### config.mk
export PLATFORM = ihp-sg13g2
export DESIGN_NAME = mem_arbiter
export DESIGN_NICKNAME = d
export VERILOG_FILES = /design/src/rtl/mem_arb_pkg.sv /design/src/rtl/mem_arb_watchdog.sv /design/src/rtl/mem_arbiter.sv
export SDC_FILE = /design/constraint.sdc
export NUM_CORES = 1
export LEC_CHECK = 0
export BUFFER_PORTS_ARGS = -buffer_cell sg13g2_buf_4
export CAP_MARGIN = 20
export CORE_MARGIN = 25
export CORE_UTILIZATION = 40
export DETAILED_ROUTE_END_ITERATION = 6
export PLACE_DENSITY = 0.78
export SLEW_MARGIN = 10
export SYNTH_ARGS = -nofsm -noshare
export SYNTH_HDL_FRONTEND = slang
export SYNTH_SLANG_ARGS = --single-unit
export TNS_END_PERCENT = 5
### constraint.sdc
create_clock -name clk -period 1.3 [get_ports clk]
set_input_delay 0.195 -clock clk [delete_from_list [all_inputs] [get_ports clk]]
set_output_delay 0.195 -clock clk [all_outputs]
set_load 0.01 [all_outputs]
### src/rtl/mem_arb_pkg.sv
// mem_arb_pkg: shared types and grant helper for the memory arbiter
package mem_arb_pkg;
   typedef enum logic [1:0] {IDLE, BUSY, DONE} state_t;
   typedef enum logic {REQ_I, REQ_D} req_t;
   typedef enum logic {OP_RD, OP_WR} op_t;
   // On a tie the requester that was not served last wins
   function automatic req_t rr_pick(input logic i_act, input logic d_act, input req_t last);
      return (i_act && d_act) ? (last == REQ_I ? REQ_D : REQ_I) : (d_act ? REQ_D : REQ_I);
   endfunction
endpackage

### src/rtl/mem_arb_watchdog.sv
// mem_arb_watchdog: saturating count of BUSY cycles, flags an unanswered transaction
module mem_arb_watchdog #(
   parameter int TIMEOUT = 256
) (
   input  logic clk,
   input  logic rst,
   input  logic clr,
   input  logic en,
   output logic expired
);
   localparam int W = $clog2(TIMEOUT);
   localparam logic [W-1:0] LAST = W'(TIMEOUT - 1);
   logic [W-1:0] count;
   always_ff @(posedge clk)
      if (rst || clr) count <= '0;
      else if (en && count != LAST) count <= count + 1'b1;
   assign expired = count == LAST;
endmodule

### src/rtl/mem_arbiter.sv
// mem_arbiter: round-robin arbiter sharing one memory port between icache and dcache
module mem_arbiter
   import mem_arb_pkg::*;
#(
   parameter int ADDR_W  = 32,
   parameter int LINE_W  = 128,
   parameter int TIMEOUT = 256
) (
   input  logic              clk,
   input  logic              rst,
   input  logic              i_rd,
   input  logic              i_wr,
   input  logic [ADDR_W-1:0] i_addr,
   input  logic [LINE_W-1:0] i_wdata,
   output logic [LINE_W-1:0] i_rdata,
   output logic              i_resp,
   input  logic              d_rd,
   input  logic              d_wr,
   input  logic [ADDR_W-1:0] d_addr,
   input  logic [LINE_W-1:0] d_wdata,
   output logic [LINE_W-1:0] d_rdata,
   output logic              d_resp,
   output logic              mem_read,
   output logic              mem_write,
   output logic [ADDR_W-1:0] mem_addr,
   output logic [LINE_W-1:0] mem_wdata,
   input  logic [LINE_W-1:0] mem_rdata,
   input  logic              mem_resp,
   output logic              err
);
   state_t state, state_nx;
   req_t id, id_nx, last, last_nx, pick;
   op_t op, op_nx;
   logic abort, abort_nx, wd_clr, wd_en, expired, cap, i_act, d_act;
   logic [ADDR_W-1:0] addr_nx;
   logic [LINE_W-1:0] wdata_nx;
   assign i_act = i_rd | i_wr;
   assign d_act = d_rd | d_wr;
   assign pick = rr_pick(i_act, d_act, last);
   mem_arb_watchdog #(.TIMEOUT(TIMEOUT)) u_wd (
      .clk(clk),
      .rst(rst),
      .clr(wd_clr),
      .en(wd_en),
      .expired(expired)
   );
   always_comb begin
      state_nx = state;
      id_nx = id;
      op_nx = op;
      last_nx = last;
      abort_nx = abort;
      addr_nx = mem_addr;
      wdata_nx = mem_wdata;
      wd_clr = 1'b0;
      wd_en = 1'b0;
      cap = 1'b0;
      case (state)
         IDLE: if (i_act || d_act) begin
            state_nx = BUSY;
            id_nx = pick;
            last_nx = pick;
            abort_nx = 1'b0;
            wd_clr = 1'b1;
            op_nx = (pick == REQ_D ? d_wr : i_wr) ? OP_WR : OP_RD;
            addr_nx = pick == REQ_D ? d_addr : i_addr;
            wdata_nx = pick == REQ_D ? d_wdata : i_wdata;
         end
         BUSY: begin
            wd_en = 1'b1;
            if (mem_resp) begin
               state_nx = DONE;
               cap = op == OP_RD;
            end else if (expired) begin
               state_nx = DONE;
               abort_nx = 1'b1;
            end
         end
         default: state_nx = IDLE;
      endcase
   end
   // Outputs are registered from the next-state values so they change on the same edge as the state
   always_ff @(posedge clk)
      if (rst) begin
         state <= IDLE;
         id <= REQ_I;
         op <= OP_RD;
         last <= REQ_I;
         abort <= 1'b0;
         mem_addr <= '0;
         mem_wdata <= '0;
         mem_read <= 1'b0;
         mem_write <= 1'b0;
         i_resp <= 1'b0;
         d_resp <= 1'b0;
         err <= 1'b0;
         i_rdata <= '0;
         d_rdata <= '0;
      end else begin
         state <= state_nx;
         id <= id_nx;
         op <= op_nx;
         last <= last_nx;
         abort <= abort_nx;
         mem_addr <= addr_nx;
         mem_wdata <= wdata_nx;
         mem_read <= state_nx == BUSY && op_nx == OP_RD;
         mem_write <= state_nx == BUSY && op_nx == OP_WR;
         i_resp <= state_nx == DONE && id_nx == REQ_I;
         d_resp <= state_nx == DONE && id_nx == REQ_D;
         err <= state_nx == DONE && abort_nx;
         if (cap && id == REQ_I) i_rdata <= mem_rdata;
         if (cap && id == REQ_D) d_rdata <= mem_rdata;
      end
endmodule

### ihp-sg13g2_excerpts/config.mk
# From ihp-sg13g2/config.mk (excerpt)
# The design's config.mk overrides what is set with ?=.
export DONT_USE_CELLS += \
sg13g2_lgcp_1 \
sg13g2_sighold \
sg13g2_slgcp_1 \
sg13g2_dfrbp_2
export IO_PLACER_V ?= Metal2
export IO_PLACER_H ?= Metal3
export CORE_MARGIN ?= 17.5
export PLACE_DENSITY ?= 0.65
export MIN_ROUTING_LAYER    ?= Metal2
export MAX_ROUTING_LAYER    ?= Metal5
### ihp-sg13g2_excerpts/tech.lef
# From ihp-sg13g2/lef/sg13g2_tech.lef (excerpt)
LAYER Metal1
  TYPE ROUTING ;
  DIRECTION HORIZONTAL ;
  PITCH 0.42 ;
  WIDTH 0.16 ;
END Metal1
LAYER Metal2
  TYPE ROUTING ;
  DIRECTION VERTICAL ;
  PITCH 0.48 ;
  WIDTH 0.20 ;
END Metal2
LAYER Metal3
  TYPE ROUTING ;
  DIRECTION HORIZONTAL ;
  PITCH 0.42 ;
  WIDTH 0.20 ;
END Metal3
LAYER Metal4
  TYPE ROUTING ;
  DIRECTION VERTICAL ;
  PITCH 0.48 ;
  WIDTH 0.20 ;
END Metal4
LAYER Metal5
  TYPE ROUTING ;
  DIRECTION HORIZONTAL ;
  PITCH 0.42 ;
  WIDTH 0.20 ;
END Metal5
# From ihp-sg13g2/lef/sg13g2_stdcell.lef (excerpt)
SITE CoreSite
  CLASS CORE ;
  SIZE 0.48 BY 3.78 ;
END CoreSite
### ihp-sg13g2_excerpts/setRC.tcl
# From ihp-sg13g2/setRC.tcl (excerpt)
# Resistance in kohm and capacitance in pF, per um of wire. Final timing uses extracted values instead.
set_layer_rc -layer Metal2 -resistance 2.53519E-03 -capacitance 1.69121E-04
set_layer_rc -layer Metal3 -resistance 1.54329E-03 -capacitance 1.82832E-04
set_layer_rc -layer Metal4 -resistance 6.31424E-04 -capacitance 1.66454E-04
set_layer_rc -layer Metal5 -resistance 6.84051E-04 -capacitance 8.57431E-05
set_wire_rc -signal -resistance 2.07259E-03 -capacitance 1.73072E-04
set_wire_rc -clock -resistance 2.48603E-03 -capacitance 1.44812E-04
### ihp-sg13g2_excerpts/cells.lib
/* An excerpt, not the whole library; the values are those that the flow read. Cells: for some kinds
   of gate, the type with the most total area after synthesis of the first run. Some cells of the
   worst setup path after layout of the first run are included. Delay tables are given for some arcs
   of that path. Further tables are examples, with their first few index points only. Other cells,
   attributes and tables are omitted. */
/* ihp-sg13g2/lib/sg13g2_stdcell_typ_1p20V_25C.lib */
library (sg13g2_stdcell_typ_1p20V_25C) {
  delay_model : table_lookup;
  capacitive_load_unit (1,pf);
  leakage_power_unit : "1pW";
  time_unit : "1ns";
  voltage_unit : "1V";
  input_threshold_pct_fall : 50;
  input_threshold_pct_rise : 50;
  nom_temperature : 25;
  nom_voltage : 1.2;
  output_threshold_pct_fall : 50;
  output_threshold_pct_rise : 50;
  slew_lower_threshold_pct_fall : 20;
  slew_lower_threshold_pct_rise : 20;
  slew_upper_threshold_pct_fall : 80;
  slew_upper_threshold_pct_rise : 80;
  operating_conditions (sg13g2_stdcell_typ_1p20V_25C) {
    process : 1;
    temperature : 25;
    voltage : 1.2;
  }
  lu_table_template (TIMING_DELAY_7x7ds1) {
    variable_1 : input_net_transition;
    variable_2 : total_output_net_capacitance;
  }
  power_lut_template (passive_POWER_7x1ds1) {
    variable_1 : input_transition_time;
  }
  cell (sg13g2_a21oi_1) {
    area : 9.072;
    cell_leakage_power : 114.477;
    pin (Y) {
      direction : "output";
      function : "!((A1*A2)+B1)";
      timing () {
        related_pin : "A2";
        timing_sense : negative_unate;
        timing_type : combinational;
        cell_fall (TIMING_DELAY_7x7ds1) {
          index_1 ("0.0186, 0.0966, 0.174, 0.3294, 0.6408, 1.263, 2.5074");
          index_2 ("0.001, 0.0234, 0.039, 0.0648, 0.108, 0.18, 0.3");
          values ( \
            "0.0437264, 0.138243, 0.202253, 0.307777, 0.484323, 0.777835, 1.26719", \
            "0.0725252, 0.175583, 0.240124, 0.345771, 0.522307, 0.816419, 1.30523", \
            "0.0914559, 0.207923, 0.275062, 0.381905, 0.558629, 0.85247, 1.34211", \
            "0.117786, 0.261257, 0.336195, 0.449849, 0.629933, 0.924408, 1.41415", \
            "0.153592, 0.344823, 0.436272, 0.566693, 0.762833, 1.06775, 1.55973", \
            "0.200996, 0.46861, 0.587389, 0.752247, 0.983912, 1.32493, 1.84301", \
            "0.265774, 0.637842, 0.805929, 1.027, 1.32473, 1.73945, 2.33171" \
          );
        }
      }
    }
    pin (A1) {
      direction : "input";
      capacitance : 0.00301392;
      rise_capacitance : 0.00298592;
      fall_capacitance : 0.00304192;
    }
    pin (A2) {
      direction : "input";
      capacitance : 0.00304949;
      rise_capacitance : 0.00309582;
      fall_capacitance : 0.00300316;
    }
    pin (B1) {
      direction : "input";
      capacitance : 0.00287829;
      rise_capacitance : 0.0029488;
      fall_capacitance : 0.00280779;
    }
  }
  cell (sg13g2_buf_8) {
    area : 23.5872;
    cell_leakage_power : 692.69;
    pin (X) {
      direction : "output";
      function : "A";
    }
    pin (A) {
      direction : "input";
      capacitance : 0.00856578;
      rise_capacitance : 0.00870885;
      fall_capacitance : 0.00842272;
    }
  }
  cell (sg13g2_dfrbpq_1) {
    area : 48.9888;
    cell_leakage_power : 510.516;
    pin (Q) {
      direction : "output";
      function : "IQ";
    }
    pin (CLK) {
      direction : "input";
      capacitance : 0.00276968;
      rise_capacitance : 0.00296935;
      fall_capacitance : 0.00253673;
      internal_power () {
        rise_power (passive_POWER_7x1ds1) {
          index_1 ("0.0186, 0.0966");
          values ( \
            "0.0110468, 0.0106605" \
          );
        }
      }
    }
    pin (D) {
      direction : "input";
      capacitance : 0.00141962;
      rise_capacitance : 0.00140953;
      fall_capacitance : 0.00142972;
    }
    pin (RESET_B) {
      direction : "input";
      capacitance : 0.00508666;
      rise_capacitance : 0.00509659;
      fall_capacitance : 0.00507838;
    }
    ff (IQ,IQN) {
      clear : "RESET_B'";
      clocked_on : "CLK";
      next_state : "D";
    }
  }
  cell (sg13g2_inv_1) {
    area : 5.4432;
    cell_leakage_power : 63.0032;
    pin (Y) {
      direction : "output";
      function : "!(A)";
    }
    pin (A) {
      direction : "input";
      capacitance : 0.00286745;
      rise_capacitance : 0.0029192;
      fall_capacitance : 0.00281571;
    }
  }
  cell (sg13g2_nand2_1) {
    area : 7.2576;
    cell_leakage_power : 81.2456;
    pin (Y) {
      direction : "output";
      function : "!(A*B)";
      timing () {
        related_pin : "B";
        timing_sense : negative_unate;
        timing_type : combinational;
        cell_rise (TIMING_DELAY_7x7ds1) {
          index_1 ("0.0186, 0.0966, 0.174, 0.3294, 0.6408, 1.263, 2.5074");
          index_2 ("0.001, 0.0234, 0.039, 0.0648, 0.108, 0.18, 0.3");
          values ( \
            "0.0264791, 0.090237, 0.133536, 0.204924, 0.324401, 0.523744, 0.855106", \
            "0.0522366, 0.133473, 0.178013, 0.249646, 0.36911, 0.568743, 0.899858", \
            "0.0659379, 0.1681, 0.217453, 0.29175, 0.411651, 0.610547, 0.942475", \
            "0.0840519, 0.222351, 0.284003, 0.369849, 0.497313, 0.699015, 1.03054", \
            "0.106256, 0.301444, 0.384298, 0.495999, 0.649235, 0.869541, 1.20945", \
            "0.131124, 0.403961, 0.522651, 0.673976, 0.877915, 1.15026, 1.53505", \
            "0.154918, 0.530652, 0.699457, 0.919187, 1.20134, 1.57142, 2.06205" \
          );
        }
      }
    }
    pin (A) {
      direction : "input";
      capacitance : 0.00288593;
      rise_capacitance : 0.00292764;
      fall_capacitance : 0.00284422;
    }
    pin (B) {
      direction : "input";
      capacitance : 0.00297812;
      rise_capacitance : 0.00309603;
      fall_capacitance : 0.0028602;
    }
  }
}
The excerpt's cells in the synthesized netlist of the first run
cells by type
  cell              count  area of all instances (um2)
  dfrbpq_1          435    21310.1
  nand2_1           677    4913.4
  a21oi_1           334    3030.0
  inv_1             167    909.0
  buf_8             28     660.4
  other types (26)  466    6196.1
  all cells         2107   37019.1

Slew, load and delay along the final worst setup path of the first run
With extracted wires. A load is pins plus wire; the timer also models wire resistance, so a delay can differ from the table's value at that load.

launch
  path type = register to register
  clock arrival at the launching flip-flop = 0.2835 ns

arcs
  cell      arc     edges       input wire delay (ns)  slew at the input (ns)  fanout  load capacitance (pF)  cell delay (ns)
  dfrbpq_1  CLK->Q  rise->fall  0.0000                 0.0243                  2       0.0088                 0.1761
  buf_1     A->X    fall->fall  0.0000                 0.0358                  3       0.0156                 0.0959
  nand2b_2  A_N->Y  fall->fall  0.0002                 0.0566                  5       0.0242                 0.1553
  or4_1     D->X    fall->fall  0.0003                 0.0870                  2       0.0213                 0.2421
  buf_8     A->X    fall->fall  0.0003                 0.1053                  6       0.0669                 0.1259
  buf_2     A->X    fall->fall  0.0010                 0.0416                  4       0.0176                 0.0941
  buf_2     A->X    fall->fall  0.0001                 0.0392                  4       0.0261                 0.1043
  nand2_1   B->Y    fall->rise  0.0005                 0.0521                  1       0.0069                 0.0564
  a21oi_1   A2->Y   rise->fall  0.0001                 0.0459                  1       0.0038                 0.0662

end of the path
  arrival = 1.4023 ns
  data required time = 1.4604 ns
  path slack = 0.0580 ns

==> flow_summary.ini, run 1 <==
[clock_tree]
cts_buffer_depth = 3
htreeDepth = 3
clock-sinks = 435
cts_root_buffer = buf_16
clock_latency_ns = 0.29
cts_hold_buf = 0
tritoncts = done
path_clk_slew_ns = 0.02
cts-buffers-inserted = 64

[yosys]
avgSynthCellArea_um2 = 17.6
ys.warnings.count = 1
ys_ff_latch = 435
yosys-top-cells-count = 677 x nand2_1, 435 x dfrbpq_1, 334 x a21oi_1
ys_types = 31
synthTopCellsByArea = dfrbpq_1 58%, nand2_1 13%, a21oi_1 8.2%
synth_top_area_share_pct = 57.6
synth_most_common_cell = nand2_1
synth_seq_area_share_pct = 57.6
ys.flop_type = dfrbpq_1
synthesis.area_mm2 = 0.0370
synthCells = 2107
yosys.area.top_type = dfrbpq_1

[global_route]
grt_first_pass_wirelength_um = 167000
grt_max_degree = 9
grt_pass1_vias = 20500
grt_overflow = 0
grt_use_total_pct = 11.9
antenna_found_initial = 0

[route]
drtIter0Drc = 1029
num_vias = 19300
drtAntennaViolNets = 0
viasPerCell = 5.32
remaining_drc_errors = 0
wire_per_inst_um = 32.6
wl_um = 118000
firstDrtPassIters = 5

[timing]
timing.final.ws_setup_ns = 0.0580
drv_slew = 0
skew_ns = 0.00913
setup_tns_ns = 0
finalSetupViolations = 0
layout_min_cycle_time_ns = 1.24
relSlewSlack_pct = 90.5
rsz0062_at_grt = yes
tightest_slew_ns = 0.238
post-route-period-util_pct = 95.5
hold_viol = 0
drv_fanout = 0
max_freq_ghz = 0.805

[layout]
fillers = 4602
layout.nets = 4085
drive_gt1_share_pct = 33.0
antennaDiodeCount = 0
fin_area_mm2 = 0.0569
synthToLayoutAreaGrowth_pct = 53.7

[die]
core_area_mm2 = 0.0917
die_x_um = 354
die_h_um = 354
initial_core_util_pct = 40.4
placement_rows = 80
ioPinCount = 876
taps = 0
dieArea_mm2 = 0.125

[pwr]
p_clk_share_pct = 30.9
internal_power_uw = 29700
ir_worst_vdd_uv = 22300
power_switching_share_pct = 19.3
pwr-share-comb_pct = 15.0
p_sw_uw = 7110
powerDensity_mw_per_mm2 = 646
power_frac_seq_pct = 54.1
power.leakage_uw = 2.66

[placed_design]
hpwlAfterDp_um = 101000
pre_cts_ws_ns = -0.151
placed_area_mm2 = 0.0538
port_buffers = 875
globalplace.congestion = 0.644

[worst_setup_path]
r2r_slack_ns = 0.06
reg2reg_from = state[1]$_SDFF_PP0_
r2r_cells = 8
r2r_end = i_rdata[75]$_SDFFE_PP0P_
crit_arrival_ns = 1.40
cp-end-kind = register
critPathMaxFanout = 6
crit_type = reg2reg
startpoint_type = register
required_ns = 1.46

[flow_run]
cap_violations = 0

[hold_path]
hold_depth = 3
min_to = mem_wdata[78]$_SDFFE_PP0P_
hp-class = in2reg
min_from = i_wdata[78]

[outcome]
status = complete, no violations
-- metrics by stage --
step / hold WS [ns] / power, uW / std cells / utilization [%]
finish: 0.0756 / 36800 / 3630 / 62.0
global route: 0.0214 / 37800 / 3630 / 62.0
CTS: 0.0195 / 36800 / 3630 / 62.0
detailed placement: 0.291 / 25500 / 3563 / 58.7
global placement: 0.286 / 25400 / 3559 / 58.7
floorplan: 0.272 / 22400 / 2541 / -
-- metal layers --
layer	vias up	global-route usage (%)	routed length, um	share of wire, %
Metal3	372	21.6	59800	51
Metal1	10000	-	-	-
Metal4	20	0.150	2490	2.1
Metal5	-	0.240	692	0.59
Metal2	8874	25.8	55300	47
-- cell type report --
type                            instances  area (um2)  share of cell area [%]
Clock buffer                           66        2990                    5.26
Inverter                              167         909                    1.60
Multi-Input combinational cell       1322       12300                    21.5
Sequential cell                       435       21300                    37.5
Tie cell                              435        3160                    5.55
Timing Repair Buffer                 1205       16300                    28.6
-- how the worst max path moves through the flow --
| stage | depth (start not counted) | startpoint | endpoint | slack (ns) |
|---|---|---|---|---|
| after CTS | 7 | state[0]$_SDFF_PP0_ | d_rdata[115]$_SDFFE_PP0P_ | 0.004 |
| after global placement | 8 | i_rd | mem_addr[11]$_SDFFE_PP0P_ | -0.01 |
| after detailed placement | 9 | i_rd | mem_wdata[24]$_SDFFE_PP0P_ | -0.15 |
| final | 8 | state[1]$_SDFF_PP0_ | i_rdata[75]$_SDFFE_PP0P_ | 0.06 |
| after global routing | 8 | state[1]$_SDFF_PP0_ | i_rdata[64]$_SDFFE_PP0P_ | -0.02 |
| after floorplan | 8 | state[0]$_SDFF_PP0_ | d_rdata[100]$_SDFFE_PP0P_ | 0.26 |
-- sequential cells by signal (all words and copies together), names as in the netlist --
signal and flops:
d_rdata 128, i_rdata 128, mem_wdata 128, mem_addr 32
u_wd.count 8, state 2, abort 1, d_resp 1
err 1, i_resp 1, id 1, last 1
mem_read 1, mem_write 1, op 1
-- timing repair --
action,4_1_cts,5_1_grt
setup endpoints to repair,2,106
endpoints found under the hold margin,0,0
gates resized for setup,1,17
pin swaps,0,2
cloned,0,0
setup buffers,1,0
-- worst max-delay path, cell delays in order, from the launching register on --
cell      delay, ns
dfrbpq_1       0.18
buf_1          0.10
nand2b_2       0.16
or4_1          0.24
buf_8          0.13
buf_2          0.09
buf_2          0.10
nand2_1        0.06
a21oi_1        0.07
-- cell families (layout without fill, tap and decap cells) --
logic type	count (synthesis)	count (layout)	synth area share [%]
AND/OR/NAND/NOR	730	730	14.9
AO/OA/AOI/OAI	592	592	18.2
flip-flops	435	435	57.6
buffers and inverters	349	1438	9.35
other	1	435	0.0196
-- layout by cell type (no fill, tap or decap), drive strengths merged, types with 2 or more instances in the layout --
| cell | netlist | layout |
|---|---|---|
| buf | 182 | 1271 |
| nand4 | 5 | 5 |
| a221oi | 160 | 160 |
| nand2b | 3 | 3 |
| a22oi | 3 | 3 |
| nor2b | 5 | 5 |
| and3 | 4 | 4 |
| nor2 | 14 | 14 |
| nor3 | 8 | 8 |
| o21ai | 4 | 4 |
| dfrbpq | 435 | 435 |
| tiehi | 1 | 435 |
| nand2 | 678 | 678 |
| a21oi | 424 | 424 |
| and2 | 3 | 3 |
| inv | 167 | 167 |
| and4 | 4 | 4 |
| or2 | 2 | 2 |
| nor4 | 2 | 2 |
-- power groups by stage --
stage               clock (uW)  sequential (uW)  combinational, uW
finish                   11400            19900               5520
global route             11900            20000               5950
CTS                      11400            19900               5490
detailed placement           0            20000               5460
global placement             0            20000               5380
floorplan                    0            20100               2290
(Power assumes the default switching activity.)
==> run 2: changes to the inputs <==
--- a/config.mk
+++ b/config.mk
@@ -11,2 +11,3 @@
 export CORE_UTILIZATION = 40
+export CTS_BUF_LIST = sg13g2_buf_8
 export DETAILED_ROUTE_END_ITERATION = 6
--- a/constraint.sdc
+++ b/constraint.sdc
@@ -3,2 +3,2 @@
 set_output_delay 0.195 -clock clk [all_outputs]
-set_load 0.01 [all_outputs]
+set_load 0.005 [all_outputs]
==> flow_summary.ini, run 2 (same netlist as run 1, synthesis figures left out) <==
[timing]
rsz0062_at_grt = yes
drv_fanout = 0
hold_viol = 0
tightest_slew_ns = 0.255
post-route-period-util_pct = 101
timing.final.ws_setup_ns = -0.0137
max_freq_ghz = 0.761
relSlewSlack_pct = 89.8
finalSetupViolations = 1
drv_slew = 0
layout_min_cycle_time_ns = 1.31
skew_ns = 0.0158

[worst_setup_path]
crit_arrival_ns = 1.50
cp-end-kind = register
crit_type = reg2reg
r2r_cells = 8
critPathMaxFanout = 6
r2r_end = i_rdata[62]$_SDFFE_PP0P_
startpoint_type = register
reg2reg_from = state[1]$_SDFF_PP0_
r2r_slack_ns = -0.01
required_ns = 1.49

[die]
core_area_mm2 = 0.0917
ioPinCount = 876
taps = 0
initial_core_util_pct = 40.4
placement_rows = 80
die_h_um = 354
die_x_um = 354
dieArea_mm2 = 0.125

[route]
remaining_drc_errors = 0
drtIter0Drc = 1258
firstDrtPassIters = 5
wire_per_inst_um = 32.6
viasPerCell = 5.37
num_vias = 20300
drtAntennaViolNets = 0
wl_um = 123000

[placed_design]
port_buffers = 875
hpwlAfterDp_um = 101000
globalplace.congestion = 0.644
dpl.cell_count = 3563

[global_route]
grt_overflow = 0
grt_first_pass_wirelength_um = 167000
antenna_found_initial = 0
grt_max_degree = 9
grt_pass1_vias = 20500
grt_use_total_pct = 11.9

[layout]
final_common_cell = buf_4
synthToLayoutAreaGrowth_pct = 56.2
layout_common_cells = 899 x buf_4, 677 x nand2_1, 435 x dfrbpq_1, 435 x tiehi, 334 x a21oi_1
layout.nets = 4231
top_regs = d_rdata x128, i_rdata x128, mem_wdata x128
antennaDiodeCount = 0
layout.cells.non_filler = 3777
drive_gt1_share_pct = 31.6

[clock_tree]
cts-buffers-inserted = 64
clock_latency_ns = 0.34
htreeDepth = 3
cts_root_buffer = buf_8
path_clk_slew_ns = 0.04
cts_buffer_depth = 3
clock-sinks = 435
tritoncts = done

[flow_run]
cap_violations = 0

[pwr]
power.leakage_uw = 2.63
powerDensity_mw_per_mm2 = 566
p_total_uw = 32700
ir_worst_vdd_uv = 18200

[outcome]
failed_checks = setup timing
status = complete, but fails checks

[hold_path]
hold_depth = 3
hp-class = in2reg
min_to = i_rdata[71]$_SDFFE_PP0P_
min_from = mem_rdata[71]
==> run 2: timing repair <==
action / in CTS / in global routing
hold buffers: 44 / 101
setup buffers: 1 / 1
pin swaps: 0 / 2
gates resized for setup: 1 / 9
hold endpoints to repair: 51 / 116
endpoints found under the setup margin: 2 / 86
==> run 2: power breakdown <==
group	internal, uW	switching, uW
sequential	19400	416
combinational	3040	2640
clock	3740	3420
==> run 2: worst max path at each step <==
| stage | startpoint | cells past startpoint | to | slack [ns] |
|---|---|---|---|---|
| floorplan | state[0]$_SDFF_PP0_ | 8 | d_rdata[100]$_SDFFE_PP0P_ | 0.26 |
| finish | state[1]$_SDFF_PP0_ | 8 | i_rdata[62]$_SDFFE_PP0P_ | -0.01 |
| global route | last$_SDFFE_PP0P_ | 7 | mem_wdata[22]$_SDFFE_PP0P_ | -0.08 |
| global placement | i_rd | 8 | mem_addr[11]$_SDFFE_PP0P_ | -0.01 |
| CTS | state[0]$_SDFF_PP0_ | 7 | d_rdata[115]$_SDFFE_PP0P_ | 0.01 |
| detailed placement | i_rd | 9 | mem_wdata[24]$_SDFFE_PP0P_ | -0.15 |
==> run 2: final cells by class <==
class | instances | area (um2)
clock buffers | 66 | 1560
clock inverters | 1 | 7.26
repair buffers | 1351 | 18600
inverters | 167 | 909
fillers | 4417 | 33900
flip-flops and latches | 435 | 21300
tie cells | 435 | 3160
multi-input cells | 1322 | 12200
==> run 2: metal layers <==
metal	vias up	wire (um)	GRT usage (%)
Metal4	16	3520	0.160
Metal1	10300	-	-
Metal2	9435	58400	26.0
Metal5	-	252	0.0728
Metal3	516	60900	21.6
==> run 2: critical path, cell delays in order (launching register included) <==
cell and delay, ns:
dfrbpq_1 0.17, buf_1 0.08, nand2b_2 0.15, or4_1 0.24, buf_8 0.13, buf_2 0.10
buf_2 0.11, nand2_1 0.06, a21oi_1 0.13
==> run 2: per-stage QoR <==
| stage | setup TNS (ns) | setup slack (ns) | area [um2] | util (%) | hold slack, ns |
|---|---|---|---|---|---|
| floorplan | 0 | 0.260 | 40200 | - | 0.272 |
| global placement | -0.0406 | -0.0102 | 53800 | 58.7 | 0.286 |
| detailed placement | -1.29 | -0.151 | 53800 | 58.7 | 0.291 |
| CTS | 0 | 0.0114 | 56100 | 61.2 | 0.000292 |
| global route | -0.361 | -0.0809 | 57800 | 63.0 | -0.00598 |
| finish | -0.0137 | -0.0137 | 57800 | 63.0 | 0.0374 |
==> run 3: changes to the inputs <==
- CORE_UTILIZATION: 40 -> 50
- PLACE_DENSITY: 0.78 -> 0.92
==> flow_summary.ini, run 3 (same netlist as run 1, synthesis figures left out) <==
[die]
core_area_mm2 = 0.0728
die_x_um = 322
dieArea_mm2 = 0.104
die_h_um = 322
placement_rows = 71
taps = 0
ioPinCount = 876
initial_core_util_pct = 50.9

[placed_design]
hpwlAfterDp_um = 114000
globalplace.congestion = 0.660
port_buffers = 875
pre_cts_ws_ns = -0.0999

[clock_tree]
cts_buffer_depth = 3
cts-buffers-inserted = 64
clock_latency_ns = 0.34
tritoncts = done
path_clk_slew_ns = 0.04
cts_root_buffer = buf_8
clock-sinks = 435
htreeDepth = 3

[layout]
fillers = 2495
synthToLayoutAreaGrowth_pct = 53.7
drive_gt1_share_pct = 32.2
multi_input_area_mm2 = 0.0123
layout.nets = 4174
layout_common_cells = 901 x buf_4, 676 x nand2_1, 435 x tiehi, 433 x dfrbpq_1, 333 x a21oi_1
top_regs = d_rdata x128, i_rdata x128, mem_wdata x128
antennaDiodeCount = 0
seq_area_mm2 = 0.0213
final_common_cell = buf_4

[timing]
drv_fanout = 0
setup_tns_ns = -0.00453
timing.final.ws_setup_ns = -0.00453
tightest_slew_ns = 0.292
layout_min_cycle_time_ns = 1.30
max_freq_ghz = 0.767
skew_ns = 0.0172
drv_slew = 0
hold_viol = 0
rsz0062_at_grt = yes
post-route-period-util_pct = 100
finalSetupViolations = 1
relSlewSlack_pct = 88.3

[outcome]
failed_checks = setup timing
status = complete, but fails checks

[route]
drtAntennaViolNets = 0
drtIter0Drc = 2762
firstDrtPassIters = 6
remaining_drc_errors = 0
num_vias = 23900
wire_per_inst_um = 40.9
wl_um = 152000
viasPerCell = 6.41

[global_route]
antenna_found_initial = 0
grt_max_degree = 9
grt_pass1_vias = 21900
grt_use_total_pct = 17.1
grt_first_pass_wirelength_um = 195000
grt_overflow = 0

[worst_setup_path]
crit_arrival_ns = 1.46
cp-end-kind = register
required_ns = 1.45
crit_type = reg2reg
cp_slowest_cell = a221oi_1
critPathMaxFanout = 8
startpoint_type = register
path_cells = o21ai_1 -> nand2_1 -> buf_8 -> buf_16 -> buf_8 -> buf_2 -> nand2_1 -> a221oi_1
critical_path.max_stage_delay_ns = 0.22

[pwr]
powerDensity_mw_per_mm2 = 584
p_total_uw = 33200
power.leakage_uw = 1.59
ir_worst_vdd_uv = 21200

[hold_path]
hp-class = in2reg

[flow_run]
cap_violations = 0
run 3: cell types whose count changed in the layout (fill, tap and decap cells not counted), moves of 2 or more:
cell           change
buf_4              +2
dfrbpq_2           +2
buf_2              -9
dfrbpq_1           -2
dlygate4sd3_1     -68
buf_1             +11
buf_8              +6
run 3: worst paths after layout:
path	from	end	slack [ns]	cells after the start
worst max register to register	last$_SDFFE_PP0P_	mem_wdata[27]$_SDFFE_PP0P_	-0.005	8
worst min-delay path	i_wdata[89]	mem_wdata[89]$_SDFFE_PP0P_	0.04	3
worst min register to register	i_rdata[65]$_SDFFE_PP0P_	i_rdata[65]$_SDFFE_PP0P_	0.30	2
worst max-delay path	last$_SDFFE_PP0P_	mem_wdata[27]$_SDFFE_PP0P_	-0.005	8
run 3: critical path: cells and delay by family (launching register included):
kind	cells	cell delay, ns
DFF	1	0.20
buffers and inverters	4	0.40
AOI/OAI and AO/OA	2	0.29
and+or+nand+nor	2	0.22
run 3: repair_timing:
| item | CTS | global route |
|---|---|---|
| gates resized for setup | 5 | 27 |
| endpoints found under the hold margin | 20 | 62 |
| setup buffers | 2 | 6 |
| pin swaps | 1 | 3 |
| endpoints found under the setup margin | 49 | 103 |
| gates cloned | 0 | 0 |
| hold buffers | 19 | 58 |
run 3: area by class of cell:
type                       count  area share, %
tie                          435           5.55
clock buffer                  65           2.69
timing repair buffer        1294           31.1
multi-input combinational   1322           21.5
clock inverter                 2         0.0287
inverter                     167           1.60
sequential                   435           37.5
run 3: report_power, final:
part	total [uW]	internal (uW)	switching (uW)
registers	19900	19400	477
logic	6010	3000	3020
clock network	7310	3700	3620
total	33200	26100	7110
run 3: per-layer routing:
layer | GRT usage (%) | routed length [um] | part of all wire [%]
Metal3 | 23.6 | 57700 | 38
Metal5 | 0.162 | 621 | 0.41
Metal2 | 43.3 | 72200 | 47
Metal4 | 3.74 | 21700 | 14
run 3: stage by stage:
step / hold slack (ns) / instances / util (%) / cell area [um2]
2_1_floorplan: 0.272 / 2541 / - / 40200
3_3_place_gp: 0.287 / 3565 / 74.0 / 53900
3_5_place_dp: 0.292 / 3568 / 74.1 / 53900
4_1_cts: 0.000274 / 3656 / 76.7 / 55800
5_1_grt: -0.00384 / 3720 / 78.2 / 56900
6_report: 0.0387 / 3720 / 78.2 / 56900
